### config.mk
export PLATFORM = ihp-sg13g2
export DESIGN_NAME = nareg_fetch_queue
export DESIGN_NICKNAME = d
export VERILOG_FILES = /design/src/rtl/nareg_pkg.sv /design/src/rtl/nareg_fetch_queue.sv
export SDC_FILE = /design/constraint.sdc
export NUM_CORES = 1
export LEC_CHECK = 0
export BUFFER_PORTS_ARGS = -buffer_cell sg13g2_buf_2
export CORE_MARGIN = 35
export CORE_UTILIZATION = 45
export DETAILED_ROUTE_END_ITERATION = 12
export PLACE_DENSITY = 0.78
export SLEW_MARGIN = 5
export SYNTH_ARGS = -nofsm -noshare
export SYNTH_HDL_FRONTEND = slang
export SYNTH_SLANG_ARGS = --single-unit
### constraint.sdc
create_clock -name clk -period 1.41 [get_ports clk]
set_input_delay 0.141 -clock clk [delete_from_list [all_inputs] [get_ports clk]]
set_output_delay 0.141 -clock clk [all_outputs]
set_load 0.005 [all_outputs]
### src/rtl/nareg_pkg.sv
// nareg_pkg: shared definitions for the fetch-path instruction/PC queue.
//   XLEN          : width of the instruction and PC fields in a queue entry
//   NOP_INSTR     : word shown to decode while no fetch is held (addi x0,x0,0)
//   fetch_entry_t : one captured fetch, {instr, pc}
package nareg_pkg;

  localparam int XLEN = 32;

  localparam logic [XLEN-1:0] NOP_INSTR = 32'h0000_0013;

  typedef struct packed {
    logic [XLEN-1:0] instr;
    logic [XLEN-1:0] pc;
  } fetch_entry_t;

endpackage

### src/rtl/nareg_fetch_queue.sv
// nareg_fetch_queue: DEPTH-entry FIFO of {instruction, PC} pairs sitting
// between instruction fetch and decode, replacing the single instruction
// register. The head pair is presented as Instr/OldPC until decode takes it.
//
// Ports:
//   clk, rst            clock; asynchronous active-high reset
//   in_valid/in_ready   fetch side handshake; in_ready = not full
//   in_instr, in_pc     fetched word and the PC it came from
//   flush               drop every held entry (taken branch / jump redirect)
//   out_valid/out_ready decode side handshake; out_valid = not empty
//   Instr, OldPC        head entry; NOP_INSTR / 0 while empty
//   count               current occupancy, 0..DEPTH
//
// XLEN must match the field width of nareg_pkg::fetch_entry_t.
module nareg_fetch_queue #(
  parameter int              XLEN      = nareg_pkg::XLEN,
  parameter int              DEPTH     = 4,
  parameter logic [XLEN-1:0] NOP_INSTR = nareg_pkg::NOP_INSTR
) (
  input  logic                       clk,
  input  logic                       rst,
  input  logic                       in_valid,
  output logic                       in_ready,
  input  logic [XLEN-1:0]            in_instr,
  input  logic [XLEN-1:0]            in_pc,
  input  logic                       flush,
  output logic                       out_valid,
  input  logic                       out_ready,
  output logic [XLEN-1:0]            Instr,
  output logic [XLEN-1:0]            OldPC,
  output logic [$clog2(DEPTH+1)-1:0] count
);
  import nareg_pkg::*;

  localparam int PW = $clog2(DEPTH);
  localparam int CW = $clog2(DEPTH+1);

  fetch_entry_t        mem [DEPTH];
  fetch_entry_t        head;
  logic [PW-1:0]       wr_ptr, rd_ptr;
  logic                push, pop;

  // Handshake flags come from registered count only, never from inputs.
  assign in_ready  = (count != CW'(DEPTH));
  assign out_valid = (count != '0);

  // Flush cancels any same-cycle transfer; full refuses a push even when a
  // pop happens on the same edge.
  assign push = in_valid  & in_ready  & ~flush;
  assign pop  = out_valid & out_ready & ~flush;

  // Storage carries no reset; the empty mask below keeps outputs defined.
  always_ff @(posedge clk) begin
    if (push) mem[wr_ptr] <= '{instr: in_instr, pc: in_pc};
  end

  // DEPTH is a power of two, so pointer overflow is the modulo wrap.
  always_ff @(posedge clk or posedge rst) begin
    if (rst) begin
      wr_ptr <= '0;
      rd_ptr <= '0;
      count  <= '0;
    end else if (flush) begin
      wr_ptr <= '0;
      rd_ptr <= '0;
      count  <= '0;
    end else begin
      if (push) wr_ptr <= wr_ptr + PW'(1);
      if (pop)  rd_ptr <= rd_ptr + PW'(1);
      if (push && !pop)      count <= count + CW'(1);
      else if (pop && !push) count <= count - CW'(1);
    end
  end

  // No write-through: a fresh entry is only visible after its write edge.
  assign head  = mem[rd_ptr];
  assign Instr = out_valid ? head.instr : NOP_INSTR;
  assign OldPC = out_valid ? head.pc    : '0;

endmodule

### ihp-sg13g2_excerpts/config.mk
# Some lines of ihp-sg13g2/config.mk
# The design's config.mk overrides what is set with ?=.
export DONT_USE_CELLS += \
sg13g2_lgcp_1 \
sg13g2_sighold \
sg13g2_slgcp_1 \
sg13g2_dfrbp_2
export CORE_MARGIN ?= 17.5
export PLACE_DENSITY ?= 0.65
export MIN_ROUTING_LAYER    ?= Metal2
export MAX_ROUTING_LAYER    ?= Metal5
### ihp-sg13g2_excerpts/tech.lef
# Some lines of ihp-sg13g2/lef/sg13g2_tech.lef
LAYER Metal1
  TYPE ROUTING ;
  DIRECTION HORIZONTAL ;
  PITCH 0.42 ;
  WIDTH 0.16 ;
END Metal1
LAYER Metal2
  TYPE ROUTING ;
  DIRECTION VERTICAL ;
  PITCH 0.48 ;
  WIDTH 0.20 ;
END Metal2
LAYER Metal3
  TYPE ROUTING ;
  DIRECTION HORIZONTAL ;
  PITCH 0.42 ;
  WIDTH 0.20 ;
END Metal3
LAYER Metal4
  TYPE ROUTING ;
  DIRECTION VERTICAL ;
  PITCH 0.48 ;
  WIDTH 0.20 ;
END Metal4
LAYER Metal5
  TYPE ROUTING ;
  DIRECTION HORIZONTAL ;
  PITCH 0.42 ;
  WIDTH 0.20 ;
END Metal5
# Some lines of ihp-sg13g2/lef/sg13g2_stdcell.lef
SITE CoreSite
  CLASS CORE ;
  SIZE 0.48 BY 3.78 ;
END CoreSite
### ihp-sg13g2_excerpts/setRC.tcl
# Some lines of ihp-sg13g2/setRC.tcl
# kohm/um and pF/um, for estimates until the routed wires are extracted.
set_layer_rc -layer Metal2 -resistance 2.53519E-03 -capacitance 1.69121E-04
set_layer_rc -layer Metal3 -resistance 1.54329E-03 -capacitance 1.82832E-04
set_layer_rc -layer Metal4 -resistance 6.31424E-04 -capacitance 1.66454E-04
set_layer_rc -layer Metal5 -resistance 6.84051E-04 -capacitance 8.57431E-05
set_wire_rc -signal -resistance 2.07259E-03 -capacitance 1.73072E-04
set_wire_rc -clock -resistance 2.48603E-03 -capacitance 1.44812E-04
### ihp-sg13g2_excerpts/cells.lib
/* An excerpt, not the whole library; the values are those that the flow read. Cells: for some kinds
   of gate, the type with the most total area after synthesis (run 1). Some cells of the worst setup
   path after synthesis (run 1) are included. Delay tables are given for some arcs of that path, cut
   to the rows and columns near its slews and loads. Of an arc's conditions, only those that set its
   delay on the path are kept. Further tables are examples, with their first few index points only.
   Other cells, attributes and tables are omitted. */
/* ihp-sg13g2/lib/sg13g2_stdcell_typ_1p20V_25C.lib */
library (sg13g2_stdcell_typ_1p20V_25C) {
  delay_model : table_lookup;
  capacitive_load_unit (1,pf);
  leakage_power_unit : "1pW";
  time_unit : "1ns";
  voltage_unit : "1V";
  input_threshold_pct_fall : 50;
  input_threshold_pct_rise : 50;
  nom_temperature : 25;
  nom_voltage : 1.2;
  output_threshold_pct_fall : 50;
  output_threshold_pct_rise : 50;
  slew_lower_threshold_pct_fall : 20;
  slew_lower_threshold_pct_rise : 20;
  slew_upper_threshold_pct_fall : 80;
  slew_upper_threshold_pct_rise : 80;
  operating_conditions (sg13g2_stdcell_typ_1p20V_25C) {
    process : 1;
    temperature : 25;
    voltage : 1.2;
  }
  lu_table_template (TIMING_DELAY_7x7ds1) {
    variable_1 : input_net_transition;
    variable_2 : total_output_net_capacitance;
  }
  power_lut_template (passive_POWER_7x1ds1) {
    variable_1 : input_transition_time;
  }
  cell (sg13g2_a21oi_2) {
    area : 14.5152;
    pin (Y) {
      direction : "output";
      function : "!((A1*A2)+B1)";
      timing () {
        related_pin : "A2";
        timing_sense : negative_unate;
        timing_type : combinational;
        cell_rise (TIMING_DELAY_7x7ds1) {
          index_1 ("0.0186, 0.0966");
          index_2 ("0.001, 0.0468, 0.078");
          values ( \
            "0.0509954, 0.185723, 0.276053", \
            "0.0785486, 0.218856, 0.309313" \
          );
        }
      }
    }
    pin (A1) {
      direction : "input";
      capacitance : 0.00581304;
    }
    pin (A2) {
      direction : "input";
      capacitance : 0.00608028;
    }
    pin (B1) {
      direction : "input";
      capacitance : 0.00564011;
    }
  }
  cell (sg13g2_and2_1) {
    area : 9.072;
    cell_leakage_power : 137.61;
    pin (X) {
      direction : "output";
      function : "(A*B)";
    }
    pin (A) {
      direction : "input";
      capacitance : 0.00254256;
    }
    pin (B) {
      direction : "input";
      capacitance : 0.00253612;
    }
  }
  cell (sg13g2_and4_2) {
    area : 16.3296;
    pin (X) {
      direction : "output";
      function : "(A*B*C*D)";
      timing () {
        related_pin : "D";
        timing_sense : positive_unate;
        timing_type : combinational;
        cell_rise (TIMING_DELAY_7x7ds1) {
          index_1 ("0.0966, 0.174");
          index_2 ("0.001, 0.0468");
          values ( \
            "0.1966, 0.295924", \
            "0.218312, 0.318436" \
          );
        }
      }
    }
    pin (A) {
      direction : "input";
      capacitance : 0.00237367;
    }
    pin (B) {
      direction : "input";
      capacitance : 0.00249258;
    }
    pin (C) {
      direction : "input";
      capacitance : 0.00249039;
    }
    pin (D) {
      direction : "input";
      capacitance : 0.0024971;
    }
  }
  cell (sg13g2_buf_16) {
    area : 45.36;
    cell_leakage_power : 1385.39;
    pin (X) {
      direction : "output";
      function : "A";
      timing () {
        related_pin : "A";
        timing_sense : positive_unate;
        timing_type : combinational;
        cell_rise (TIMING_DELAY_7x7ds1) {
          index_1 ("0.0186, 0.0966, 0.174, 0.3294");
          index_2 ("0.001, 0.3744, 0.624");
          values ( \
            "0.0559696, 0.129942, 0.174003", \
            "0.09361, 0.168776, 0.212744", \
            "0.118026, 0.195208, 0.238981", \
            "0.153532, 0.234971, 0.278392" \
          );
        }
      }
    }
    pin (A) {
      direction : "input";
      capacitance : 0.0170499;
    }
  }
  cell (sg13g2_dfrbpq_1) {
    area : 48.9888;
    cell_leakage_power : 510.516;
    pin (Q) {
      direction : "output";
      function : "IQ";
      timing () {
        related_pin : "CLK";
        timing_sense : non_unate;
        timing_type : rising_edge;
        cell_rise (TIMING_DELAY_7x7ds1) {
          index_1 ("0.0186, 0.0966");
          index_2 ("0.001, 0.0234");
          values ( \
            "0.156312, 0.221556", \
            "0.193883, 0.259702" \
          );
        }
      }
    }
    pin (CLK) {
      direction : "input";
      capacitance : 0.00276968;
      internal_power () {
        rise_power (passive_POWER_7x1ds1) {
          index_1 ("0.0186, 0.0966, 0.174");
          values ( \
            "0.0110468, 0.0106605, 0.0106869" \
          );
        }
      }
    }
    pin (D) {
      direction : "input";
      capacitance : 0.00141962;
    }
    pin (RESET_B) {
      direction : "input";
      capacitance : 0.00508666;
    }
    ff (IQ,IQN) {
      clear : "RESET_B'";
      clocked_on : "CLK";
      next_state : "D";
    }
  }
  cell (sg13g2_mux2_1) {
    area : 18.144;
    cell_leakage_power : 246.339;
    pin (X) {
      direction : "output";
      function : "(!S*A0)+(S*A1)";
      timing () {
        related_pin : "S";
        timing_sense : negative_unate;
        timing_type : combinational;
        when : "(A0 * !A1)";
        cell_fall (TIMING_DELAY_7x7ds1) {
          index_1 ("0.0186, 0.0966, 0.174");
          index_2 ("0.001, 0.0234, 0.039");
          values ( \
            "0.138607, 0.204684, 0.240811", \
            "0.171992, 0.237997, 0.274246", \
            "0.193266, 0.259153, 0.295551" \
          );
        }
      }
    }
    pin (A0) {
      direction : "input";
      capacitance : 0.00278055;
    }
    pin (A1) {
      direction : "input";
      capacitance : 0.00288461;
    }
    pin (S) {
      direction : "input";
      capacitance : 0.00505031;
    }
  }
  cell (sg13g2_nor2_1) {
    area : 7.2576;
    cell_leakage_power : 82.9235;
    pin (Y) {
      direction : "output";
      function : "!(A+B)";
    }
    pin (A) {
      direction : "input";
      capacitance : 0.00304068;
    }
    pin (B) {
      direction : "input";
      capacitance : 0.00291906;
    }
  }
  cell (sg13g2_nor2_2) {
    area : 10.8864;
    pin (Y) {
      direction : "output";
      function : "!(A+B)";
      timing () {
        related_pin : "A";
        timing_sense : negative_unate;
        timing_type : combinational;
        cell_fall (TIMING_DELAY_7x7ds1) {
          index_1 ("0.0186, 0.0966");
          index_2 ("0.001, 0.0234");
          values ( \
            "0.0236448, 0.0508169", \
            "0.0488899, 0.091966" \
          );
        }
      }
    }
    pin (A) {
      direction : "input";
      capacitance : 0.00580332;
    }
    pin (B) {
      direction : "input";
      capacitance : 0.00560432;
    }
  }
}
Word level (Yosys, flattened, before mapping)
Memories as Yosys holds them, arrays and structs flattened.
Cells that the tools add are included.
Storage, ports and cells
  register bits after elaboration: 7
  latch bits: 0
  RAM bits: 256
  memory bits (read-only): 0
  input bits: 69
  output and inout bits: 69
  memories: 1
Cells by class
  $add $sub $neg: 4
  $mul: 0
  divide/modulo/power cells: 0
  order comparisons: 0
  eq/ne operators: 1
  shifts and indexed selects: 0
  mux-type cells: 11
  bitwise logic cells: 5
  reduce and logical (&&, ||, !) cells: 8
Memories
  mem: depth 4, width 64, read ports 1, clocked after Yosys merged registers in 0, wr ports 1, line nareg_fetch_queue.sv:38  | fetch_entry_t mem [DEPTH];
Operators by type and width (count)
  two-way mux 32 bit: 2
  two-way mux 3 bit: 3
  two-way mux 2 bit: 4
  nonzero test 3 bit: 2
  adder 2 x 1 -> 2 bit (second input constant): 2
  AND 1 bit: 4
  nonzero test 2 bit: 2
  adder 3 x 1 -> 3 bit (second input constant): 1
  inequality test 3 bit (second input constant): 1
  subtractor 3 x 1 -> 3 bit (second input constant): 1
  logical AND 1 bit: 2
  zero test 1 bit: 2
  two-way mux 1 bit: 2
  inverter 1 bit: 1

Depth between registers and ports, before layout
Gate-level depths: netlist (run 1).
  word-level depth: 8
  gate-level depth with buffers: 8
  mapped depth without buffers: 5

Least setup slack after synthesis (run 1)
Ideal clock, no wire load.
  path kind: register -> register
  start point: reg count[1]
  end point: mem mem[3][10] (netlist name)
  arrival time: 1.017 ns
  data required time: 1.288 ns
  path slack: 0.271 ns
  stages on the path, launching flop included: 8
  path buffers: 3
  clock period less this slack: 1.139 ns
  cell sequence: dfrbpq_1 -> buf_16 -> nor2_2 -> a21oi_2 -> and4_2 -> buf_16 -> buf_16 -> mux2_1
Between the ends
  longest elaborated chain between the ends: 5
Ends and longest elaborated chain
  start: declaration: line nareg_fetch_queue.sv:31  | output logic [$clog2(DEPTH+1)-1:0] count
  start signal: assignment: line nareg_fetch_queue.sv:70  | if (push && !pop) count <= count + CW'(1);
  start signal: assignment: line nareg_fetch_queue.sv:71  | else if (pop && !push) count <= count - CW'(1);
  inequality test 3 bit: line nareg_fetch_queue.sv:44  | assign in_ready = (count != CW'(DEPTH));
  AND 1 bit (2 in series): line nareg_fetch_queue.sv:49  | assign push = in_valid & in_ready & ~flush;
  two-way mux 1 bit: line nareg_fetch_queue.sv:54  | if (push) mem[wr_ptr] <= '{instr: in_instr, pc: in_pc};
  two-way mux 1 bit (implied by the code): line nareg_fetch_queue.sv:54
  end: declaration: line nareg_fetch_queue.sv:38
No other way between the ends.

Worst setup path after layout (run 1)
  start point: reg count[0]
  end point: out Instr[26]
Between the ends
  longest elaborated chain between the ends: 2
Ends and longest elaborated chain
  nonzero test 3 bit: line nareg_fetch_queue.sv:45  | assign out_valid = (count != '0);
  two-way mux 32 bit: line nareg_fetch_queue.sv:77  | assign Instr = out_valid ? head.instr : NOP_INSTR;
  end: declaration: line nareg_fetch_queue.sv:29  | output logic [XLEN-1:0] Instr,
No other way between the ends.

Cells and area after synthesis (run 1), for the excerpt's cell types
Cells by type
  dfrbpq_1: count 263, area 12884.1 sq um
  mux2_1: count 253, area 4590.4 sq um
  buf_16: count 20, area 907.2 sq um
  and2_1: count 62, area 562.5 sq um
  nor2_1: count 8, area 58.1 sq um
  and4_2: count 1, area 16.3 sq um
  a21oi_2: count 1, area 14.5 sq um
  nor2_2: count 1, area 10.9 sq um
  other types (24): count 142, area 3382.0 sq um
  all cells: count 751, area 22426.0 sq um

Worst setup path after synthesis (run 1), arc by arc
Ideal clock, no wire load.
Start of the path
  path kind: register -> register
  clock arrival at the launching flip-flop: 0.0000 ns
Arc by arc
  dfrbpq_1: pins CLK to Q, transitions rise to rise, input transition 0.0000 ns, output load 0.0223 pF, arc delay 0.2094 ns
  buf_16: pins A to X, transitions rise to rise, input transition 0.0990 ns, output load 0.0312 pF, arc delay 0.1005 ns
  nor2_2: pins A to Y, transitions rise to fall, input transition 0.0254 ns, output load 0.0088 pF, arc delay 0.0359 ns
  a21oi_2: pins A2 to Y, transitions fall to rise, input transition 0.0259 ns, output load 0.0195 pF, arc delay 0.1082 ns
  and4_2: pins D to X, transitions rise to rise, input transition 0.1062 ns, output load 0.0173 pF, arc delay 0.2347 ns
  buf_16: pins A to X, transitions rise to rise, input transition 0.0701 ns, output load 0.1244 pF, arc delay 0.1055 ns
  buf_16: pins A to X, transitions rise to rise, input transition 0.0463 ns, output load 0.0510 pF, arc delay 0.0793 ns
  mux2_1: pins S to X, transitions rise to fall, input transition 0.0278 ns, output load 0.0014 pF, arc delay 0.1438 ns
End of the path
  arrival time: 1.0173 ns
  data required time: 1.2884 ns
  path slack: 0.2710 ns

==> results of run 1 <==
## final timing paths
kind | start | end | slack, ps
max in group asynchronous | rst | count[2]$_DFFE_PP0P_ | 1150
min in group asynchronous | rst | rd_ptr[1]$_DFFE_PP0P_ | 230
worst min register to register | mem[2][34]$_DFFE_PP_ | mem[2][34]$_DFFE_PP_ | 310
worst min-delay path | in_instr[23] | mem[2][55]$_DFFE_PP_ | 50
worst max register to register | count[1]$_DFFE_PP0P_ | mem[3][15]$_DFFE_PP_ | 100
worst max-delay path | count[0]$_DFFE_PP0P_ | Instr[26] | 70
## what timing repair did
item,in CTS,in global routing
hold buffers,0,0
cloned,0,0
pin swaps,1,0
setup buffers,1,0
setup endpoints to repair,61,59
resized for setup,25,20
endpoints found under the hold margin,0,0
## registers in the layout (all words and copies together) (netlist names)
name,count
count,3
mem,256
wr_ptr,2
rd_ptr,2
## final cells by class
cell class                      instances  area (um^2)
Timing Repair Buffer                  229         2430
Tie cell                              256         1860
Fill cell                            2441        21600
Inverter                                6         32.7
Sequential cell                       263        12900
Clock inverter                          1         5.44
Clock buffer                           49         2030
Multi-Input combinational cell        425         8100
## worst max-delay path: stages, from the launching register on
cell and delay [ps]:
dfrbpq_1 180, buf_2 130, nor3_2 60, inv_1 60, buf_4 150, buf_4 140
and2_1 100, buf_2 80
## metal layers
metal	part of all wire (%)	global-route usage (%)	up-vias	wire length, um
Metal1	-	-	3723	-
Metal2	56	14.9	3130	22300
Metal3	44	9.53	38	17400
Metal4	0.56	0	0	222
Metal5	0	0	-	0
## per-stage QoR
step           cells  hold slack [ps]  power (W)  setup TNS [ps]
3_5_place_dp    1178              309     0.0162               0
2_1_floorplan   1006              270     0.0154               0
3_3_place_gp    1178              308     0.0161               0
4_1_cts         1229             25.8     0.0231           -2.49
5_1_grt         1229             16.4     0.0237            -151
6_report        1229             54.7     0.0230               0
## cell families (layout without fill, tap and decap cells)
| group | count (synthesis) | in the layout | synth area share [%] |
|---|---|---|---|
| other cells | 1 | 256 | 0.0324 |
| compound gates | 6 | 6 | 0.291 |
| flops | 263 | 263 | 57.5 |
| xor+xnor | 3 | 3 | 0.194 |
| buf+inv | 62 | 285 | 6.42 |
| mux | 321 | 321 | 31.7 |
| simple gates | 95 | 95 | 3.92 |
## power groups by stage
stage          logic (W)  clock network (W)  registers (W)
6_report         0.00271            0.00679         0.0135
5_1_grt          0.00296            0.00713         0.0136
4_1_cts          0.00272            0.00687         0.0135
3_5_place_dp     0.00266                  0         0.0136
3_3_place_gp     0.00260                  0         0.0135
2_1_floorplan    0.00212                  0         0.0133
## cell usage after synthesis
master and n:
nor2_1 8, or3_1 2, and2_1 62, tiehi 1, nor4_1 1, inv_1 6, nand3_1 3, dfrbpq_1 263
mux2_2 4, nor3_2 1, buf_1 9, buf_2 9, nand2b_1 2, buf_8 10, xnor2_1 1, a21oi_2 1
nand2_1 3, buf_16 20, or2_1 3, o21ai_1 1, buf_4 8, nor3_1 1, a221oi_1 1, nand3b_1 1
a21oi_1 3, and4_2 1, nor2b_1 4, mux2_1 253, nor2_2 1, mux4_1 64, and3_1 2, xor2_1 2
==> summary.md, run 1 <==
| Metric | Value |
|---|---|
| Run status | `finished clean` |
| Die Y | `293 um` |
| Routed WL | `39,900 um` |
| Comb pwr share | `11.8%` |
| P&R area growth vs syn | `21.9%` |
| Top cells by area, synth | `dfrbpq_1, mux2_1, mux4_1, buf_16, and2_1` |
| Final core utilization | `55.9%` |
| WP data required | `1270 ps` |
| RSZ-0062 raised after global routing | `yes` |
| Least-Margin Pin Slew | `273 ps` |
| Overflow after GRT | `0` |
| Initial Utilization | `45.8%` |
| Most frequent cells in the layout | `dfrbpq_1, tiehi, mux2_1` |
| Relative slew margins | `89.1%` |
| Vias in the first global route | `7,797` |
| Reg2Reg Depth | `5` |
| Crit path capture type | `output port` |
| Core box area | `0.0489 mm^2` |
| Die ar. | `0.0860 mm^2` |
| CP max FO | `8` |
| All-Layer GR Usage | `5.97%` |
| CTS tree | `built` |
| First-pass GRT wire length | `58,700 um` |
| Final worst path period share | `95.1%` |
| Post-route cell area | `0.0273 mm^2` |
| Drt via density | `5.61` |
| Post-synthesis cell count | `751` |
| Synth unique cells | `32` |
| Setup-failing EPs final | `0` |
| Num CTS Buffers | `42` |
| Cell area after synthesis | `0.0224 mm^2` |
| CTS root buf | `buf_8` |
| Max-Cap Viols | `0` |
| I/O pin count | `138` |
| Synth Warn # | `1` |
| DRT iter0 DRCs | `297` |
| Avg WL per Cell | `32.5 um` |
| Die X | `293 um` |
| Critical Path Start Type | `flip-flop` |
| Syn avg cell area | `29.9 um^2` |
| Drt pass-1 iters | `4` |
| CP Data Arrival Time | `1200 ps` |
| Max-fanout violation count | `0` |
| Share of cells above drive strength 1 | `21.1%` |
| Seq/Total Area, Yosys | `57.5%` |
| Seq cells post-synth | `263` |
| Setup ws final | `69.7 ps` |
| Clock latency on the worst-skew pair | `300 ps` |
| Top cell type's share of synthesized area | `57.5%` |
| Nets | `1,292` |
| Post-synth top area cell | `dfrbpq_1` |
| Antenna Cells | `0` |
| CTS HTree Levels | `3` |
| Row Count | `58` |
| DP Area | `0.0251 mm^2` |
| Clk slew on worst S/H paths | `30 ps` |
| Class of the worst hold path | `in -> reg` |
| Via Count | `6,891` |
| Int Pwr | `0.0192 W` |
| Max Freq | `0.746 GHz` |
| HPWL after detailed placement | `30,700 um` |
| DRC | `0` |
| Antenna violations before repair | `0` |
| Final antenna-violating net count | `0` |
| Placer Congestion | `0.520` |
| Clock Skew | `7.72 ps` |
| N_taps | `0` |
| Final Hold Fails | `0` |
| Clk sinks | `263` |
| Setup CP Type | `reg -> out` |
| Largest net degree at the start of global routing | `9` |
| Psw | `0.00377 W` |
| Clk pwr share | `29.6%` |
| Count of port buffers added during placement | `137` |
| Net Sw Frac | `16.4%` |
| Slew Viols, Final | `0` |
| Commonest non-fill, non-tap cell in the layout | `dfrbpq_1` |
| Fin crit period | `1340 ps` |
| LEAKAGE | `1560 nW` |
| Pwr dens | `841 mW/mm^2` |
| Clk buf depth | `3` |
| Hold Path Depth | `2` |
| Peak VDD IR | `9.47 mV` |
| Part of the power in registers | `58.6%` |
| Post-Place Worst Slack | `60.3 ps` |
Power figures use the tool's default switching activity.
==> run 2, diff against run 1 <==
==> constraint.sdc (replaced) <==
create_clock -name clk -period 1.5 [get_ports clk]
set_input_delay 0.15 -clock clk [delete_from_list [all_inputs] [get_ports clk]]
set_output_delay 0.15 -clock clk [all_outputs]
set_load 0.005 [all_outputs]
==> summary.md, run 2 (same netlist as run 1, synthesis figures left out) <==
| Metric | Value |
|---|---|
| Run status | `finished clean` |
| Clk sinks | `263` |
| First-pass GRT wire length | `59,200 um` |
| Clk slew on worst S/H paths | `30 ps` |
| Antenna Cells | `0` |
| LEAKAGE | `1570 nW` |
| DRC | `0` |
| Nets | `1,285` |
| Die ar. | `0.0860 mm^2` |
| Vias in the first global route | `7,736` |
| Comb pwr share | `11.6%` |
| Max Freq | `0.724 GHz` |
| Pwr dens | `797 mW/mm^2` |
| Crit path capture type | `output port` |
| Reg-to-Reg Start | `count[0]$_DFFE_PP0P_` |
| Psw | `0.00358 W` |
| Least-Margin Pin Slew | `300 ps` |
| CTS Hold Bufs | `0` |
| CP max FO | `8` |
| WP data required | `1350 ps` |
| Final antenna-violating net count | `0` |
| Antenna violations before repair | `0` |
| Max-Cap Viols | `0` |
| Clock Skew | `8.27 ps` |
| Via Count | `6,814` |
| Commonest non-fill, non-tap cell in the layout | `dfrbpq_1` |
| Int Pwr | `0.0180 W` |
| Most frequent cells in the layout | `dfrbpq_1, tiehi, mux2_1` |
| Clk pwr share | `29.7%` |
| Share of cells above drive strength 1 | `19.6%` |
| CTS tree | `built` |
| Die Y | `293 um` |
| CTS root buf | `buf_8` |
| I/O pin count | `138` |
| Largest Register | `mem` |
| Max reg flops | `256` |
| Worst Min Path Start | `in_pc[9]` |
| Final Hold Fails | `0` |
| RSZ-0062 raised after global routing | `no` |
| Drt pass-1 iters | `5` |
| Clk buf depth | `3` |
| CTS HTree Levels | `3` |
| Biggest regs | `mem: 256 flops, count: 3 flops` |
| Placer Congestion | `0.514` |
| Setup CP Type | `reg -> out` |
| Fin crit period | `1380 ps` |
| Avg WL per Cell | `32.9 um` |
| Num CTS Buffers | `42` |
| Relative slew margins | `88.0%` |
| Slew Viols, Final | `0` |
| All-Layer GR Usage | `6.04%` |
| Worst hold margin | `60.8 ps` |
| Initial Utilization | `45.8%` |
| Count of port buffers added during placement | `137` |
| Overflow after GRT | `0` |
| Clock latency on the worst-skew pair | `310 ps` |
| Max-fanout violation count | `0` |
| Row Count | `58` |
| Critical Path Start Type | `flip-flop` |
| Sum of negative setup slack | `0 ps` |
| Setup-failing EPs final | `0` |
| Routed WL | `40,200 um` |
| Final worst path period share | `92.1%` |
| Core box area | `0.0489 mm^2` |
| Peak VDD IR | `14.2 mV` |
| HPWL after detailed placement | `30,800 um` |
| P&R area growth vs syn | `20.8%` |
| Class of the worst hold path | `in -> reg` |
| DRT iter0 DRCs | `204` |
| CP Data Arrival Time | `1230 ps` |
| N_taps | `0` |
| Worst setup startpoint | `rd_ptr[0]$_DFFE_PP0P_` |
| Net Sw Frac | `16.6%` |
| Largest net degree at the start of global routing | `9` |
| Part of the power in registers | `58.7%` |
| Drt via density | `5.58` |
| Die X | `293 um` |
run 2: cell types whose count changed in the layout (fill, tap and decap cells not counted):
cell / before / now
buf_16: 41 / 40
buf_1: 29 / 39
buf_4: 17 / 14
buf_2: 163 / 157
dfrbpq_2: 2 / 0
buf_8: 28 / 21
dfrbpq_1: 261 / 263
run 2: what timing repair did:
item	4_1_cts	5_1_grt
setup buffers	1	0
endpoints found under the setup margin	50	48
resized for setup	4	19
hold endpoints to repair	0	0
pin swaps	1	1
run 2: per-layer routing:
| metal | GRT usage, % | share of wire, % | routed length, um | vias to the layer above |
|---|---|---|---|---|
| Metal2 | 15.1 | 56 | 22700 | 3086 |
| Metal1 | - | - | - | 3695 |
| Metal3 | 9.58 | 43 | 17400 | 33 |
| Metal4 | 0 | 0.31 | 124 | 0 |
| Metal5 | 0 | 0 | 0 | - |
run 2: path summary, 6_finish.rpt:
kind / slack, ps / to / depth (start not counted)
min in group asynchronous: 240 / count[0]$_DFFE_PP0P_ / 2
worst max register to register: 140 / mem[1][7]$_DFFE_PP_ / 6
worst min-delay path: 60 / mem[3][9]$_DFFE_PP_ / 2
worst min register to register: 310 / mem[1][49]$_DFFE_PP_ / 1
max in group asynchronous: 1240 / wr_ptr[0]$_DFFE_PP0P_ / 2
worst max-delay path: 120 / Instr[27] / 5
run 2: final cells by class:
type / instances / area, um^2
Sequential cell: 263 / 12900
Multi-Input combinational cell: 425 / 8100
Clock inverter: 1 / 5.44
Tie cell: 256 / 1860
Timing Repair Buffer: 222 / 2190
Clock buffer: 49 / 2030
Inverter: 6 / 32.7
Fill cell: 2447 / 21800
run 2: worst max-delay path, cell delays in order (launching register included):
cell	delay, ps
dfrbpq_1	210
buf_8	120
buf_2	160
mux4_1	250
and2_1	100
buf_2	90
run 2: stage by stage:
stage	area, um^2	total power [W]	worst slack [ps]	cells	util, %
after CTS	27000	0.0217	6.93	1222	55.2
after detailed placement	25000	0.0153	117	1171	51.0
final	27100	0.0216	118	1222	55.4
after global placement	25000	0.0151	108	1171	51.0
after global routing	27100	0.0223	1.57	1222	55.4
after floorplan	24300	0.0145	361	1006	-
run 2: power groups by stage:
stage | logic [W] | registers, W | clock network (W)
3_5_place_dp | 0.00250 | 0.0128 | 0
3_3_place_gp | 0.00244 | 0.0127 | 0
6_report | 0.00251 | 0.0127 | 0.00641
5_1_grt | 0.00274 | 0.0128 | 0.00671
2_1_floorplan | 0.00199 | 0.0125 | 0
4_1_cts | 0.00253 | 0.0127 | 0.00647
==> run 3, diff against run 2 <==
--- a/config.mk
+++ b/config.mk
@@ -9,7 +9,7 @@
 export CORE_MARGIN = 35
 export CORE_UTILIZATION = 45
 export DETAILED_ROUTE_END_ITERATION = 12
-export PLACE_DENSITY = 0.78
+export PLACE_DENSITY = 0.77
 export SLEW_MARGIN = 5
 export SYNTH_ARGS = -nofsm -noshare
 export SYNTH_HDL_FRONTEND = slang
==> summary.md, run 3 (same netlist as run 1, synthesis figures left out) <==
| Metric | Value |
|---|---|
| Biggest regs | `mem: 256 flops, count: 3 flops` |
| Run status | `finished clean` |
| P&R area growth vs syn | `21.0%` |
| Placer Congestion | `0.519` |
| Pwr dens | `796 mW/mm^2` |
| Clk buf depth | `3` |
| Largest Register | `mem` |
| Num CTS Buffers | `42` |
| Critical Path Start Type | `flip-flop` |
| Sum of negative setup slack | `0 ps` |
| I/O pin count | `138` |
| CP max stage delay | `240 ps` |
| Post-route cell area | `0.0271 mm^2` |
| Die X | `293 um` |
| Setup CP Type | `reg -> out` |
| Drt pass-1 iters | `4` |
| WL Metal4 | `211 um` |
| N_taps | `0` |
| Commonest non-fill, non-tap cell in the layout | `dfrbpq_1` |
| HPWL after detailed placement | `31,000 um` |
| Nets | `1,290` |
| Setup ws final | `121 ps` |
| Max Freq | `0.725 GHz` |
| CP bufs+invs | `3` |
| Die Y | `293 um` |
| Peak VDD IR | `9.29 mV` |
| Slew Viols, Final | `0` |
| Crit path top cell by count | `buf_8` |
| Final worst path period share | `92.0%` |
| Via Count | `6,825` |
| CTS root buf | `buf_8` |
| Most frequent cells in the layout | `dfrbpq_1, tiehi, mux2_1` |
| CTS tree | `built` |
| WP data required | `1350 ps` |
| Fin crit period | `1380 ps` |
| Finished Layout Cells | `1,227` |
| CTS HTree Levels | `3` |
| Worst setup startpoint | `rd_ptr[0]$_DFFE_PP0P_` |
| Clk slew on worst S/H paths | `30 ps` |
| Cells after DPL | `1,176` |
| Clk sinks | `263` |
| First-pass GRT wire length | `59,500 um` |
| Row Count | `58` |
| Antenna violations before repair | `0` |
| Relative slew margins | `89.0%` |
| Vias in the first global route | `7,877` |
| DP Area | `0.0250 mm^2` |
| R2R setup slack | `180 ps` |
| Final antenna-violating net count | `0` |
| Initial Utilization | `45.8%` |
| CP Capture Point | `Instr[16]` |
| Max-fanout violation count | `0` |
| Metal3 wire length | `17,100 um` |
| Reg2Reg Depth | `6` |
| Routed WL | `39,900 um` |
| CP max FO | `8` |
| Post-Place Worst Slack | `113 ps` |
| CP Cell Sequence | `buf_8 -> buf_8 -> mux4_1 -> and2_1 -> buf_2` |
| Cell with the largest stage delay on the worst path | `dfrbpq_2` |
| Cell family with most CP delay | `buffers and inverters` |
| Max reg flops | `256` |
| Crit path capture type | `output port` |
| Class of the worst hold path | `in -> reg` |
| DRT iter0 DRCs | `252` |
| CP Data Arrival Time | `1230 ps` |
| Overflow after GRT | `0` |
| Largest net degree at the start of global routing | `9` |
| Die ar. | `0.0860 mm^2` |
| Max-Cap Viols | `0` |
| FF-to-FF End | `mem[2][9]$_DFFE_PP_` |
| All-Layer GR Usage | `6.04%` |
| Least-Margin Pin Slew | `275 ps` |
| Critical Path Stages | `5` |
| DRC | `0` |
| Clock latency on the worst-skew pair | `300 ps` |
| Clock Skew | `6.13 ps` |
| Share of cells above drive strength 1 | `19.7%` |
| Reg-to-Reg Start | `count[0]$_DFFE_PP0P_` |
| Drt via density | `5.56` |
| Avg WL per Cell | `32.5 um` |
| Wl on Metal2 | `22,700 um` |
| Antenna Cells | `0` |
| RSZ-0062 raised after global routing | `no` |
| Count of port buffers added during placement | `137` |
| Core box area | `0.0489 mm^2` |
| LEAKAGE | `1570 nW` |
| Final Hold Fails | `0` |
| Setup-failing EPs final | `0` |
[run 3: cell count changes in the layout (fill, tap and decap cells not counted), moves of 4 or more]
cell,previous run,this run
buf_8,21,25
dfrbpq_1,263,259
buf_2,157,161
buf_4,14,3
dfrbpq_2,0,4
buf_1,39,47
[run 3: power by group]
group | internal [W] | total [W] | switching [W]
Combinational | 0.00170 | 0.00252 | 0.000817
Clock | 0.00430 | 0.00641 | 0.00211
Sequential | 0.0120 | 0.0127 | 0.000649
[run 3: per-stage QoR]
stage / util [%] / power, W / hold WS [ps]
5_1_grt: 55.5 / 0.0223 / 21.3
2_1_floorplan: - / 0.0145 / 279
3_5_place_dp: 51.2 / 0.0153 / 309
4_1_cts: 55.4 / 0.0217 / 29.1
6_report: 55.5 / 0.0216 / 62.6
3_3_place_gp: 51.2 / 0.0152 / 308
[run 3: worst min-delay path by stage]
stage,slack (ps),from,to,cells after the start
finish,60,in_pc[23],mem[1][23]$_DFFE_PP_,2
global route,20,in_pc[18],mem[1][18]$_DFFE_PP_,2
detailed placement,310,mem[2][58]$_DFFE_PP_,mem[2][58]$_DFFE_PP_,1
floorplan,280,in_pc[10],mem[3][10]$_DFFE_PP_,1
CTS,30,in_pc[18],mem[1][18]$_DFFE_PP_,2
global placement,310,mem[2][60]$_DFFE_PP_,mem[2][60]$_DFFE_PP_,1
[run 3: cell type report]
class / count / area [um^2]
multi-input cells: 425 / 8100
flip-flops and latches: 263 / 12900
fillers: 2452 / 21800
inverters: 6 / 38.1
clock buffers: 49 / 2030
tie cells: 256 / 1860
clock inverters: 1 / 5.44
repair buffers: 227 / 2220
[run 3: repair_timing]
action	CTS	global route
pin swaps	1	1
endpoints found under the setup margin	54	38
hold buffers	0	0
gates resized for setup	4	9
gates cloned	0	0
setup buffers	1	0
[run 3: metal layers]
layer   track usage (%)  part of all wire (%)  vias to the layer above
Metal4                0                  0.53                        0
Metal5                0                     0                        -
Metal1                -                     -                     3719
Metal3             9.46                    43                       40
Metal2             15.3                    57                     3066
